[config.mk]
export PLATFORM = asap7
export DESIGN_NAME = p20_game_ctrl
export DESIGN_NICKNAME = d
export VERILOG_FILES = /design/src/rtl/p20_game_ctrl.sv
export SDC_FILE = /design/constraint.sdc
export NUM_CORES = 1
export LEC_CHECK = 0
export ABC_CLOCK_PERIOD_IN_PS = 490
export BUFFER_PORTS_ARGS = -buffer_cell BUFx2_ASAP7_75t_R
export CORE_MARGIN = 3
export CORE_UTILIZATION = 32
export CORNER = BC
export DETAILED_ROUTE_END_ITERATION = 8
export GPL_TIMING_DRIVEN = 0
export SYNTH_ARGS = -nofsm -noshare
export SYNTH_HDL_FRONTEND = slang
export SYNTH_SLANG_ARGS = --single-unit
[constraint.sdc]
# times in ps, capacitances in fF
create_clock -name clk -period 490 [get_ports clk]
set_input_delay 0 -clock clk [delete_from_list [all_inputs] [get_ports clk]]
set_output_delay 0 -clock clk [all_outputs]
set_load 2 [all_outputs]
[src/rtl/p20_game_ctrl.sv]
// p20_game_ctrl: top-level sequencer for the dino game.
//   Owns the OVER -> COUNT -> RUN state machine and the restart re-arm timer.
//   Drives game_rst and game_halt to the datapath blocks. Latches a per-slot cactus type
//   from the rng on each rising edge of cactus_select.
// Configuration macro: P20_GODMODE_EN. When defined, debug_in masks collision.
// Ports:
//   clk, sys_rst            clock, asynchronous active-high reset
//   jump_in, halt_in        player jump button, external pause
//   debug_in                collision mask (godmode builds only)
//   collision               dino/cactus overlap from rendering
//   cactus_select[2:0]      per-slot cactus active flags
//   random[4:0]             rng output; bits [4:2] feed slots [2:0]
//   game_rst                one-cycle restart pulse
//   game_halt               freeze datapath blocks
//   game_over               high in OVER
//   start_blink             blink enable to rendering
//   cactus_type[2:0]        latched cactus variant per slot
//   state[1:0]              debug view: OVER=0, COUNT=1, RUN=2
module p20_game_ctrl #(
  parameter int unsigned START_TIME = 30000000,
  parameter int unsigned REARM_TIME = 100000,
  parameter int unsigned BLINK_BIT  = 22,
  parameter int unsigned CTR_W      = 32
) (
  input  logic       clk,
  input  logic       sys_rst,
  input  logic       jump_in,
  input  logic       halt_in,
  input  logic       debug_in,
  input  logic       collision,
  input  logic [2:0] cactus_select,
  input  logic [4:0] random,
  output logic       game_rst,
  output logic       game_halt,
  output logic       game_over,
  output logic       start_blink,
  output logic [2:0] cactus_type,
  output logic [1:0] state
);

  typedef enum logic [1:0] {
    StOver    = 2'd0,
    StCount   = 2'd1,
    StRun     = 2'd2,
    StIllegal = 2'd3
  } state_e;

  localparam logic [CTR_W-1:0] StartLast  = CTR_W'(START_TIME - 1);
  localparam logic [CTR_W-1:0] RearmLimit = CTR_W'(REARM_TIME);
  localparam logic [CTR_W-1:0] RearmSat   = CTR_W'(REARM_TIME + 1);

  state_e           r_state;
  state_e           w_state_nxt;
  logic [CTR_W-1:0] r_start_ctr;
  logic [CTR_W-1:0] w_start_ctr_nxt;
  logic [CTR_W-1:0] r_rearm_ctr;
  logic             r_game_rst;
  logic             w_game_rst_nxt;
  logic [2:0]       r_cactus_type;
  logic [2:0]       r_select_last;
  logic [2:0]       w_select_rise;
  logic             w_collision;
  logic             w_unused_inputs;

`ifdef P20_GODMODE_EN
  assign w_collision     = collision & ~debug_in;
  assign w_unused_inputs = ^random[1:0];
`else
  assign w_collision     = collision;
  assign w_unused_inputs = ^{debug_in, random[1:0]};
`endif

  // Next-state logic
  always_comb begin
    w_state_nxt     = r_state;
    w_start_ctr_nxt = r_start_ctr;
    w_game_rst_nxt  = 1'b0;
    unique case (r_state)
      StOver: begin
        if (jump_in && (r_rearm_ctr > RearmLimit)) begin
          w_state_nxt     = StCount;
          w_start_ctr_nxt = '0;
          w_game_rst_nxt  = 1'b1;
        end
      end
      StCount: begin
        // halt_in deliberately does not stall the start countdown
        w_start_ctr_nxt = r_start_ctr + 1'b1;
        if (r_start_ctr == StartLast) begin
          w_state_nxt = StRun;
        end
      end
      StRun: begin
        // Collision is honoured even while halted
        if (w_collision) begin
          w_state_nxt = StOver;
        end
      end
      default: w_state_nxt = StOver;
    endcase
  end

  always_ff @(posedge clk or posedge sys_rst) begin
    if (sys_rst) begin
      r_state     <= StOver;
      r_start_ctr <= '0;
      r_game_rst  <= 1'b0;
    end else begin
      r_state     <= w_state_nxt;
      r_start_ctr <= w_start_ctr_nxt;
      r_game_rst  <= w_game_rst_nxt;
    end
  end

  // Re-arm timer: counts jump-free cycles, saturates so it never wraps back below the limit
  always_ff @(posedge clk or posedge sys_rst) begin
    if (sys_rst) begin
      r_rearm_ctr <= '0;
    end else if (jump_in) begin
      r_rearm_ctr <= '0;
    end else if (r_rearm_ctr < RearmSat) begin
      r_rearm_ctr <= r_rearm_ctr + 1'b1;
    end
  end

  // Cactus type capture on rising select edges; independent of game state
  assign w_select_rise = cactus_select & ~r_select_last;

  always_ff @(posedge clk or posedge sys_rst) begin
    if (sys_rst) begin
      r_select_last <= '0;
      r_cactus_type <= '0;
    end else begin
      r_select_last <= cactus_select;
      r_cactus_type <= (r_cactus_type & ~w_select_rise) | (random[4:2] & w_select_rise);
    end
  end

  assign game_rst    = r_game_rst;
  assign game_over   = (r_state == StOver);
  assign game_halt   = (r_state != StRun) | halt_in;
  assign start_blink = (r_state != StCount) | r_start_ctr[BLINK_BIT];
  assign cactus_type = r_cactus_type;
  assign state       = r_state;

endmodule

==> qor.yml, run 1 <==
run_status:
  status: "completed"
timing:
  rsz0062_at_grt: "false"
  maxSlewHeadroom_pct: 71.4
  tightest_slew_ps: 91.6
  fin_skew_ps: 3.75
  fin_crit_sh_pct: 51.0
  slew_violations: 0
  max_clock_freq_mhz: 4000
  hold_violations: 0
  period_needed_ps: 250
  setup_viol: 0
  fin_tns_setup_ps: 0
  finalHoldWorstSlack_ps: 4.35
yosys:
  synth_common_cells: "DFFASRHQNx1, INVx1, AO21x1, NOR2x1, AND3x1"
  syn_inst: 397
  synth-seq-area-share_pct: 47.1
  synth_area_um2: 58.8
  ys_ff_latch: 73
  ys_async_sr_fraction_pct: 100
  ys.flop_type: "DFFASRHQNx1"
  yosysTopAreaCell: "DFFASRHQNx1"
  synthTopCellsByArea: "DFFASRHQNx1, AO21x1, NOR2x1"
  ys_types: 33
  synth_warnings: 1
  post-synth-top-count-cell: "DFFASRHQNx1"
  synth_top_area_share_pct: 47.1
  synth.avg_cell_area_um2: 0.148
die:
  io_pins: 23
  die_w_um: 19.6
  dieArea_um2: 382
  core.rowCount: 49
  coreArea_um2: 179
  initial_core_util_pct: 32.9
  die_h_um: 19.6
worst_setup_path:
  endpoint_kind: "flip-flop"
  startpoint_type: "flip-flop"
  cp_data_arrival_time_ps: 285
  crit_fanout: 10
  crit_required_ps: 525
  worstSetupPathType: "flip-flop to flip-flop"
routing:
  firstDrtPassIters: 4
  vias: 4374
  wl_mm: 1.24
  wl_per_cell_um: 1.93
  drcViolationCount: 0
  dr_wl_m3_um: 641
  postRouteAntennaNets: 0
  wl_m4_um: 88
  drt-m2-wl_um: 472
  detail_route.vias_per_cell: 6.83
  drtIter0Drc: 95
finish:
  final_area_um2: 71.4
  syn_to_final_growth_pct: 21.4
  fillerInstances: 852
  final_cells: 640
  layout.nets: 551
  drive_gt1_share_pct: 27.9
  num_antenna_cells: 0
clocking:
  clock_sinks: 73
  cts_resized: 0
  cts_tree: "done"
  htreeDepth: 3
  clk_pin_slew_ps: 18
  holdBufCountCts: 37
  cts_inserted_buffers: 9
  cts_root_buffer: "BUFx4"
  clockBufferDepth: 2
  clk-insertion-delay-late_ps: 49
  postCtsSetupBuffers: 0
global_route:
  overflow: 0
  grt_pass1_wl_mm: 2.01
  grt_pass1_vias: 3969
  globalRouteTotalUtil_pct: 3.95
  grt_max_degree: 43
pwr:
  p_per_area_nw_per_um2: 5060
  p_leak_nw: 35.3
  vdd_drop_max_v: 0.00126
  total_power_uw: 362
place:
  dpl_cell_area_um2: 66.5
  gp_congestion: 0.524
  portBuffers: 19
  hpwlAfterDp_um: 851
  dp_cells: 587
worst_hold_path:
  hp-class: "input pin to asynchronous set/reset pin"
flow_run:
  maxCapViolCount: 0
## cells by family after synthesis
| family | after synthesis | share of synthesized area (%) |
|---|---|---|
| AOI/OAI and AO/OA | 100 | 20.5 |
| xor gates and xnor gates | 1 | 0.273 |
| buffers and inverters | 62 | 6.10 |
| DFF | 73 | 47.1 |
| other | 1 | 0.0744 |
| and+or+nand+nor | 160 | 26.0 |
## cell usage in the layout, fill, tap and decap left out, drive strengths merged, types with 2 or more instances in the layout
cell,instances
AND2,9
AND3,25
AND4,14
AND5,10
AO21,32
AO221,6
AO31,2
AOI21,7
AOI211,2
BUF,93
DFFASRHQN,73
INV,42
NAND2,20
NAND3,3
NOR2,28
NOR3,2
OA21,17
OA211,4
OA31,8
OAI21,19
OR2,10
OR3,19
OR4,12
OR5,8
TIEHI,73
## flip-flops by register name, indices dropped and copies added, names as in the netlist
| register | cells |
|---|---|
| game_rst | 1 |
| r_start_ctr | 32 |
| r_select_last | 3 |
| r_rearm_ctr | 32 |
| state | 2 |
| cactus_type | 3 |
## final timing paths
path                       cells past startpoint                         from  slack [ps]                          end
max                                            7   r_start_ctr[0]$_DFFE_PP0P_         240  r_start_ctr[24]$_DFFE_PP0P_
min                                            5                      sys_rst           4  r_rearm_ctr[24]$_DFFE_PP0P_
max reg2reg                                    7   r_start_ctr[0]$_DFFE_PP0P_         240  r_start_ctr[24]$_DFFE_PP0P_
min reg2reg                                    1  r_rearm_ctr[16]$_DFFE_PP0P_          39  r_rearm_ctr[16]$_DFFE_PP0P_
max in group asynchronous                      6                      sys_rst         421  r_start_ctr[29]$_DFFE_PP0P_
min in group clk                               6                      jump_in          10           game_rst$_DFF_PP0_
## layout make-up
type / count / area [um2] / area share [%]
Clock inverter: 2 / 0.160 / 0.225
Multi-Input combinational cell: 261 / 27.5 / 38.5
Buffer: 22 / 1.81 / 2.53
Tie cell: 73 / 3.19 / 4.47
Timing Repair Buffer: 57 / 4.40 / 6.17
Inverter: 40 / 1.79 / 2.51
Clock buffer: 14 / 2.03 / 2.84
Sequential cell: 73 / 27.7 / 38.8
Tap cell: 98 / 2.86 / 4.00
## worst max-delay path: stages, from the launching register on
cell and delay, ps:
DFFASRHQNx1 61, OR5x1 35, BUFx3 20, OR4x1 28
BUFx3 22, OR4x1 30, XOR2x2 25, AND2x2 14
## per-layer routing
layer	part of all wire (%)	GRT usage, %	up-vias
M1	-	-	1625
M2	38	8.57	2491
M3	52	8.15	226
M4	7.1	1.38	32
M5	2.7	0.982	0
M6	0	0	0
M7	0	0	-
## report_power, final
part | leakage (nW) | internal [mW] | total [mW] | switching, mW
sequential | 7.57 | 0.135 | 0.136 | 0.00148
clock | 1.86 | 0.110 | 0.192 | 0.0822
combinational | 25.9 | 0.0138 | 0.0334 | 0.0195
## metrics by stage
stage	utilization, %	setup WS, ps
floorplan	-	258
CTS	40.0	241
finish	40.0	240
global route	40.0	232
detailed placement	37.2	246
global placement	37.1	246
Note: power is estimated with default switching activity, not from simulation.
==> run 2, diff against run 1 <==
--- a/config.mk
+++ b/config.mk
@@ -5,7 +5,8 @@
 export SDC_FILE = /design/constraint.sdc
 export NUM_CORES = 1
 export LEC_CHECK = 0
-export ABC_CLOCK_PERIOD_IN_PS = 490
+export ABC_AREA = 1
+export ABC_CLOCK_PERIOD_IN_PS = 260
 export BUFFER_PORTS_ARGS = -buffer_cell BUFx2_ASAP7_75t_R
 export CORE_MARGIN = 3
 export CORE_UTILIZATION = 32
==> constraint.sdc (replaced) <==
# times in ps, capacitances in fF
create_clock -name clk -period 260 [get_ports clk]
set_input_delay 0 -clock clk [delete_from_list [all_inputs] [get_ports clk]]
set_output_delay 0 -clock clk [all_outputs]
set_load 2 [all_outputs]
==> qor.yml, run 2 <==
clocking:
  cts_root_buffer: "BUFx4"
  clockBufferDepth: 2
  cts_resized: 0
  cts_tree: "done"
  clk-insertion-delay-late_ps: 49
  cts_inserted_buffers: 9
  htreeDepth: 3
  clk_pin_slew_ps: 19
  clock_sinks: 73
worst_setup_path:
  reg2reg_slack_ps: 17
  max_stage_delay_ps: 58
  worstReg2RegStart: "r_rearm_ctr[14]$_DFFE_PP0P_"
  cp_data_arrival_time_ps: 277
  endpoint_kind: "flip-flop"
  path_cells: "NAND2x2 -> NOR2x2 -> NAND3x2 -> INVx2 -> AOI21x1 -> OAI21x1 -> AOI21x1 -> INVx4 -> BUFx12f -> OAI21x1"
  worst_path_max_delay_cell: "DFFASRHQNx1"
  crit_fanout: 10
  r2r.worst_path.cells: 10
  startpoint_type: "flip-flop"
  reg2reg_to: "r_start_ctr[24]$_DFFE_PP0P_"
  worstSetupPathType: "flip-flop to flip-flop"
  crit_required_ps: 293
yosys:
  synth_warnings: 1
  ys_ff_latch: 73
  ys_async_sr_fraction_pct: 100
  synth.avg_cell_area_um2: 0.143
  synth_area_um2: 66.2
  yosysTopAreaCell: "DFFASRHQNx1"
  ys_types: 31
  post-synth-top-count-cell: "DFFASRHQNx1"
  synth_top_area_share_pct: 41.8
  synth-seq-area-share_pct: 41.8
  syn_inst: 464
  ys.flop_type: "DFFASRHQNx1"
  synthTopCellsByArea: "DFFASRHQNx1, OAI21x1, NOR2x1"
  synth_common_cells: "DFFASRHQNx1, OAI21x1, NOR2x1, INVx1, NAND2x1"
die:
  coreArea_um2: 201
  io_pins: 23
  die_h_um: 20.4
  die_w_um: 20.4
  initial_core_util_pct: 32.9
  core.rowCount: 52
  dieArea_um2: 415
global_route:
  grt_pass1_vias: 4313
  overflow: 0
  globalRouteTotalUtil_pct: 3.68
  grt_pass1_wl_mm: 2.01
  grt_max_degree: 42
timing:
  fin_tns_setup_ps: 0
  period_needed_ps: 243
  tightest_slew_ps: 72.1
  fin_skew_ps: 3.76
  maxSlewHeadroom_pct: 77.5
  setup_viol: 0
  fin_crit_sh_pct: 93.5
  worst_slack_ps: 16.9
  max_clock_freq_mhz: 4110
  hold_violations: 0
  slew_violations: 0
  rsz0062_at_grt: "false"
routing:
  drtIter0Drc: 82
  drcViolationCount: 0
  vias: 4351
  drt-m2-wl_um: 462
  dr_wl_m3_um: 668
  wl_m4_um: 55
  postRouteAntennaNets: 0
  firstDrtPassIters: 4
  wl_mm: 1.22
  wl_per_cell_um: 1.69
  detail_route.vias_per_cell: 6.01
flow_run:
  maxCapViolCount: 0
finish:
  reg_top3: "r_rearm_ctr: 32 flops, r_start_ctr: 32 flops"
  syn_to_final_growth_pct: 19.8
  num_antenna_cells: 0
  final_cell_mix: "DFFASRHQNx1, TIEHIx1, OAI21x1"
  drive_gt1_share_pct: 23.2
  layout.nets: 629
place:
  gp_congestion: 0.543
  post-place-ws_ps: 7.42
  hpwlAfterDp_um: 897
  portBuffers: 19
worst_hold_path:
  holdPathStages: 5
  min_from: "jump_in"
  hp-class: "input pin to flip-flop"
  min_to: "r_rearm_ctr[16]$_DFFE_PP0P_"
pwr:
  power.share.switching_pct: 35.1
  switching_power_uw: 203
  p_per_area_nw_per_um2: 7280
  vdd_drop_max_v: 0.00292
  p_int_uw: 374
  clock_power_share_pct: 46.0
  p_leak_nw: 41.2
  seq_power_share_pct: 43.5
  power_frac_comb_pct: 10.5
run_status:
  status: "completed"
[run 2: cell count changes in the layout (fill, tap and decap cells not counted), sizes merged, moves of 9 or more]
cell   before  now
OAI21      19   67
NAND2      20   56
NOR2       28   59
INV        42   67
NAND3       3   20
OR3        19    4
AND3       25   13
AND5       10    0
OA21       17    8
OR2        10    1
[run 2: power groups by stage]
| stage | Combinational (mW) | Clock [mW] | Sequential [mW] |
|---|---|---|---|
| detailed placement | 0.0475 | 0 | 0.259 |
| global placement | 0.0446 | 0 | 0.259 |
| global route | 0.0644 | 0.287 | 0.251 |
| floorplan | 0.0347 | 0 | 0.259 |
| finish | 0.0607 | 0.265 | 0.251 |
| CTS | 0.0607 | 0.275 | 0.251 |
[run 2: stage by stage]
stage	total power [mW]	util (%)	instances	hold slack, ps	cell area (um2)
after floorplan	0.294	-	536	-9.97	69.3
after CTS	0.587	39.0	713	5.88	78.3
after global placement	0.304	36.7	659	3.37	73.7
after global routing	0.603	39.5	724	6.16	79.3
after detailed placement	0.306	36.9	660	3.66	74.1
final	0.577	39.5	724	8.04	79.3
[run 2: what timing repair did]
action	CTS	global route
endpoints found under the hold margin	53	0
setup buffers	0	11
hold buffers	37	0
setup endpoints to repair	0	41
[run 2: worst max-delay path by stage]
stage                     cells past startpoint                        start  slack [ps]                          end
after floorplan                              10  r_rearm_ctr[13]$_DFFE_PP0P_          31   r_start_ctr[7]$_DFFE_PP0P_
after detailed placement                     10  r_rearm_ctr[11]$_DFFE_PP0P_           7  r_start_ctr[24]$_DFFE_PP0P_
after global placement                       10  r_rearm_ctr[11]$_DFFE_PP0P_           7  r_start_ctr[21]$_DFFE_PP0P_
final                                        10  r_rearm_ctr[14]$_DFFE_PP0P_          17  r_start_ctr[24]$_DFFE_PP0P_
after CTS                                    10  r_rearm_ctr[11]$_DFFE_PP0P_           2  r_start_ctr[31]$_DFFE_PP0P_
after global routing                         10   r_rearm_ctr[8]$_DFFE_PP0P_           8  r_start_ctr[24]$_DFFE_PP0P_
[run 2: area by class of cell]
type	instances	area [um2]
tap	104	3.03
tie	73	3.19
fill	977	122
multi-input combinational	312	33.4
clock buffer	10	0.991
inverter	61	2.90
clock inverter	6	0.510
buffer	17	2.20
timing repair buffer	68	5.42
sequential	73	27.7
[run 2: routing by layer]
| layer | up-vias | part of all wire (%) | GRT usage [%] |
|---|---|---|---|
| M1 | 1741 | - | - |
| M2 | 2453 | 38 | 7.36 |
| M3 | 129 | 55 | 8.07 |
| M4 | 28 | 4.5 | 1.35 |
| M5 | 0 | 3.1 | 0.923 |
| M6 | 0 | 0 | 0 |
| M7 | - | 0 | 0 |
[run 2: kinds of logic after synthesis]
kind of cell	count (synthesis)	synth area share (%)
XOR/XNOR	6	1.45
AND/OR/NAND/NOR	189	29.8
AO/OA/AOI/OAI	117	19.2
buffers and inverters	78	7.69
other	1	0.0661
flip-flops	73	41.8
[run 2: worst max-delay path, delay by kind of cell, from the launching register on]
family	cells	cell delay (ps)
compound gates	4	74
simple gates	3	47
buf+inv	3	39
flops	1	58
==> run 3, diff against run 2 <==
--- a/config.mk
+++ b/config.mk
@@ -5,7 +5,6 @@
 export SDC_FILE = /design/constraint.sdc
 export NUM_CORES = 1
 export LEC_CHECK = 0
-export ABC_AREA = 1
 export ABC_CLOCK_PERIOD_IN_PS = 260
 export BUFFER_PORTS_ARGS = -buffer_cell BUFx2_ASAP7_75t_R
 export CORE_MARGIN = 3
==> constraint.sdc (replaced) <==
# times in ps, capacitances in fF
create_clock -name clk -period 260 [get_ports clk]
set_input_delay 52 -clock clk [delete_from_list [all_inputs] [get_ports clk]]
set_output_delay 52 -clock clk [all_outputs]
set_load 2 [all_outputs]
==> qor.yml, run 3 (synthesis results as in run 1) <==
run_status:
  status: "completed"
worst_hold_path:
  holdPathStages: 1
  min_from: "cactus_select[1]"
  min_to: "r_select_last[1]$_DFF_PP0_"
  hp-class: "input pin to flip-flop"
pwr:
  vdd_drop_max_v: 0.00237
  p_per_area_nw_per_um2: 9700
  p_leak_nw: 33.7
global_route:
  grt_pass1_vias: 3770
  grt_pass1_wl_mm: 1.93
  globalRouteTotalUtil_pct: 3.79
  grt_max_degree: 43
  overflow: 0
worst_setup_path:
  crit_fanout: 10
  max_stage_delay_ps: 60
  cp_data_arrival_time_ps: 285
  crit_required_ps: 295
  startpoint_type: "flip-flop"
  path_cells: "OR5x1 -> BUFx3 -> OR4x1 -> BUFx3 -> OR4x1 -> XOR2x2 -> AND2x2"
  reg2reg_to: "r_start_ctr[24]$_DFFE_PP0P_"
  reg2reg_slack_ps: 10
  worstReg2RegStart: "r_start_ctr[0]$_DFFE_PP0P_"
  worst_path_max_delay_cell: "DFFASRHQNx1"
  endpoint_kind: "flip-flop"
  worstSetupPathType: "flip-flop to flip-flop"
  r2r.worst_path.cells: 7
routing:
  drtIter0Drc: 145
  drt-m2-wl_um: 466
  wl_m4_um: 87
  wl_mm: 1.19
  dr_wl_m3_um: 600
  firstDrtPassIters: 3
  drcViolationCount: 0
  vias: 4222
  postRouteAntennaNets: 0
  detail_route.vias_per_cell: 6.99
  wl_per_cell_um: 1.97
finish:
  layout.nets: 515
  final_cell_mix: "DFFASRHQNx1, TIEHIx1, INVx1"
  final_cells: 604
  drive_gt1_share_pct: 22.9
  fillerInstances: 851
  num_antenna_cells: 0
  reg_top3: "r_rearm_ctr: 32 flops, r_start_ctr: 32 flops"
  syn_to_final_growth_pct: 17.1
clocking:
  clk_pin_slew_ps: 18
  clock_sinks: 73
  cts_tree: "done"
  cts_root_buffer: "BUFx4"
  clk-insertion-delay-late_ps: 48
  clockBufferDepth: 2
  cts_inserted_buffers: 9
  htreeDepth: 3
die:
  coreArea_um2: 179
  initial_core_util_pct: 32.9
  core.rowCount: 49
  die_h_um: 19.6
  dieArea_um2: 382
  io_pins: 23
  die_w_um: 19.6
flow_run:
  maxCapViolCount: 0
place:
  dp_cells: 587
  hpwlAfterDp_um: 851
  portBuffers: 19
  gp_congestion: 0.524
timing:
  rsz0062_at_grt: "false"
  max_clock_freq_mhz: 4000
  slew_violations: 0
  tightest_slew_ps: 121
  setup_viol: 0
  fin_crit_sh_pct: 96.2
  maxSlewHeadroom_pct: 62.2
  hold_violations: 0
  fin_tns_setup_ps: 0
  period_needed_ps: 250
  fin_skew_ps: 3.52
-- run 3: cell type report --
cell class              instances  area (um2)  area share [%]
plain buffers                  20        1.66            2.41
clock buffers                  14        2.03            2.94
clock inverters                 2       0.160           0.233
inverters                      40        1.82            2.65
multi-input cells             261        27.5            39.9
flip-flops and latches         73        27.7            40.2
well taps                      98        2.86            4.15
tie cells                      73        3.19            4.64
repair buffers                 23        1.94            2.82
-- run 3: worst max-delay path by stage --
stage                                           from                           to
after floorplan           r_start_ctr[0]$_DFFE_PP0P_  r_start_ctr[24]$_DFFE_PP0P_
after global placement    r_start_ctr[0]$_DFFE_PP0P_  r_start_ctr[24]$_DFFE_PP0P_
after detailed placement  r_start_ctr[0]$_DFFE_PP0P_  r_start_ctr[24]$_DFFE_PP0P_
after CTS                       state[0]$_DFFE_PP0P_                  start_blink
after global routing      r_start_ctr[0]$_DFFE_PP0P_  r_start_ctr[24]$_DFFE_PP0P_
final                     r_start_ctr[0]$_DFFE_PP0P_  r_start_ctr[24]$_DFFE_PP0P_
-- run 3: metrics by stage --
step	instance area, um2	util, %	setup slack (ps)	hold WS [ps]	power [mW]
4_1_cts	68.8	38.5	4.47	1.49	0.673
3_5_place_dp	66.5	37.2	16.2	39.1	0.313
6_report	68.8	38.5	9.84	4.54	0.667
2_1_floorplan	62.0	-	28.3	37.1	0.300
5_1_grt	68.8	38.5	2.44	0.650	0.690
3_3_place_gp	66.2	37.1	16.5	38.9	0.311
-- run 3: timing repair --
| item | in CTS | in global routing |
|---|---|---|
| hold buffers | 0 | 2 |
| pin swaps | 0 | 0 |
| endpoints found under the hold margin | 0 | 2 |
| cloned | 0 | 0 |
| setup endpoints to repair | 1 | 1 |
| setup buffers | 1 | 0 |
| gates resized for setup | 2 | 0 |
-- run 3: where the power goes --
group          internal (mW)  leakage, nW  switching (mW)  total (mW)
clock                  0.207         1.86           0.154       0.361
sequential             0.254         7.57         0.00278       0.257
combinational         0.0163         24.3          0.0331      0.0494
-- run 3: worst max-delay path: cells and delay by family, from the launching register on --
family	cells	cell delay [ps]
buffers and inverters	2	42
flip-flops	1	60
XOR/XNOR	1	25
AND/OR/NAND/NOR	4	106
-- run 3: per-layer routing --
metal	vias to the layer above	GRT usage [%]	part of all wire, %
M1	1553	-	-
M2	2410	8.39	39
M3	225	7.67	51
M4	34	1.40	7.3
M5	0	0.889	2.8
M6	0	0	0
M7	-	0	0
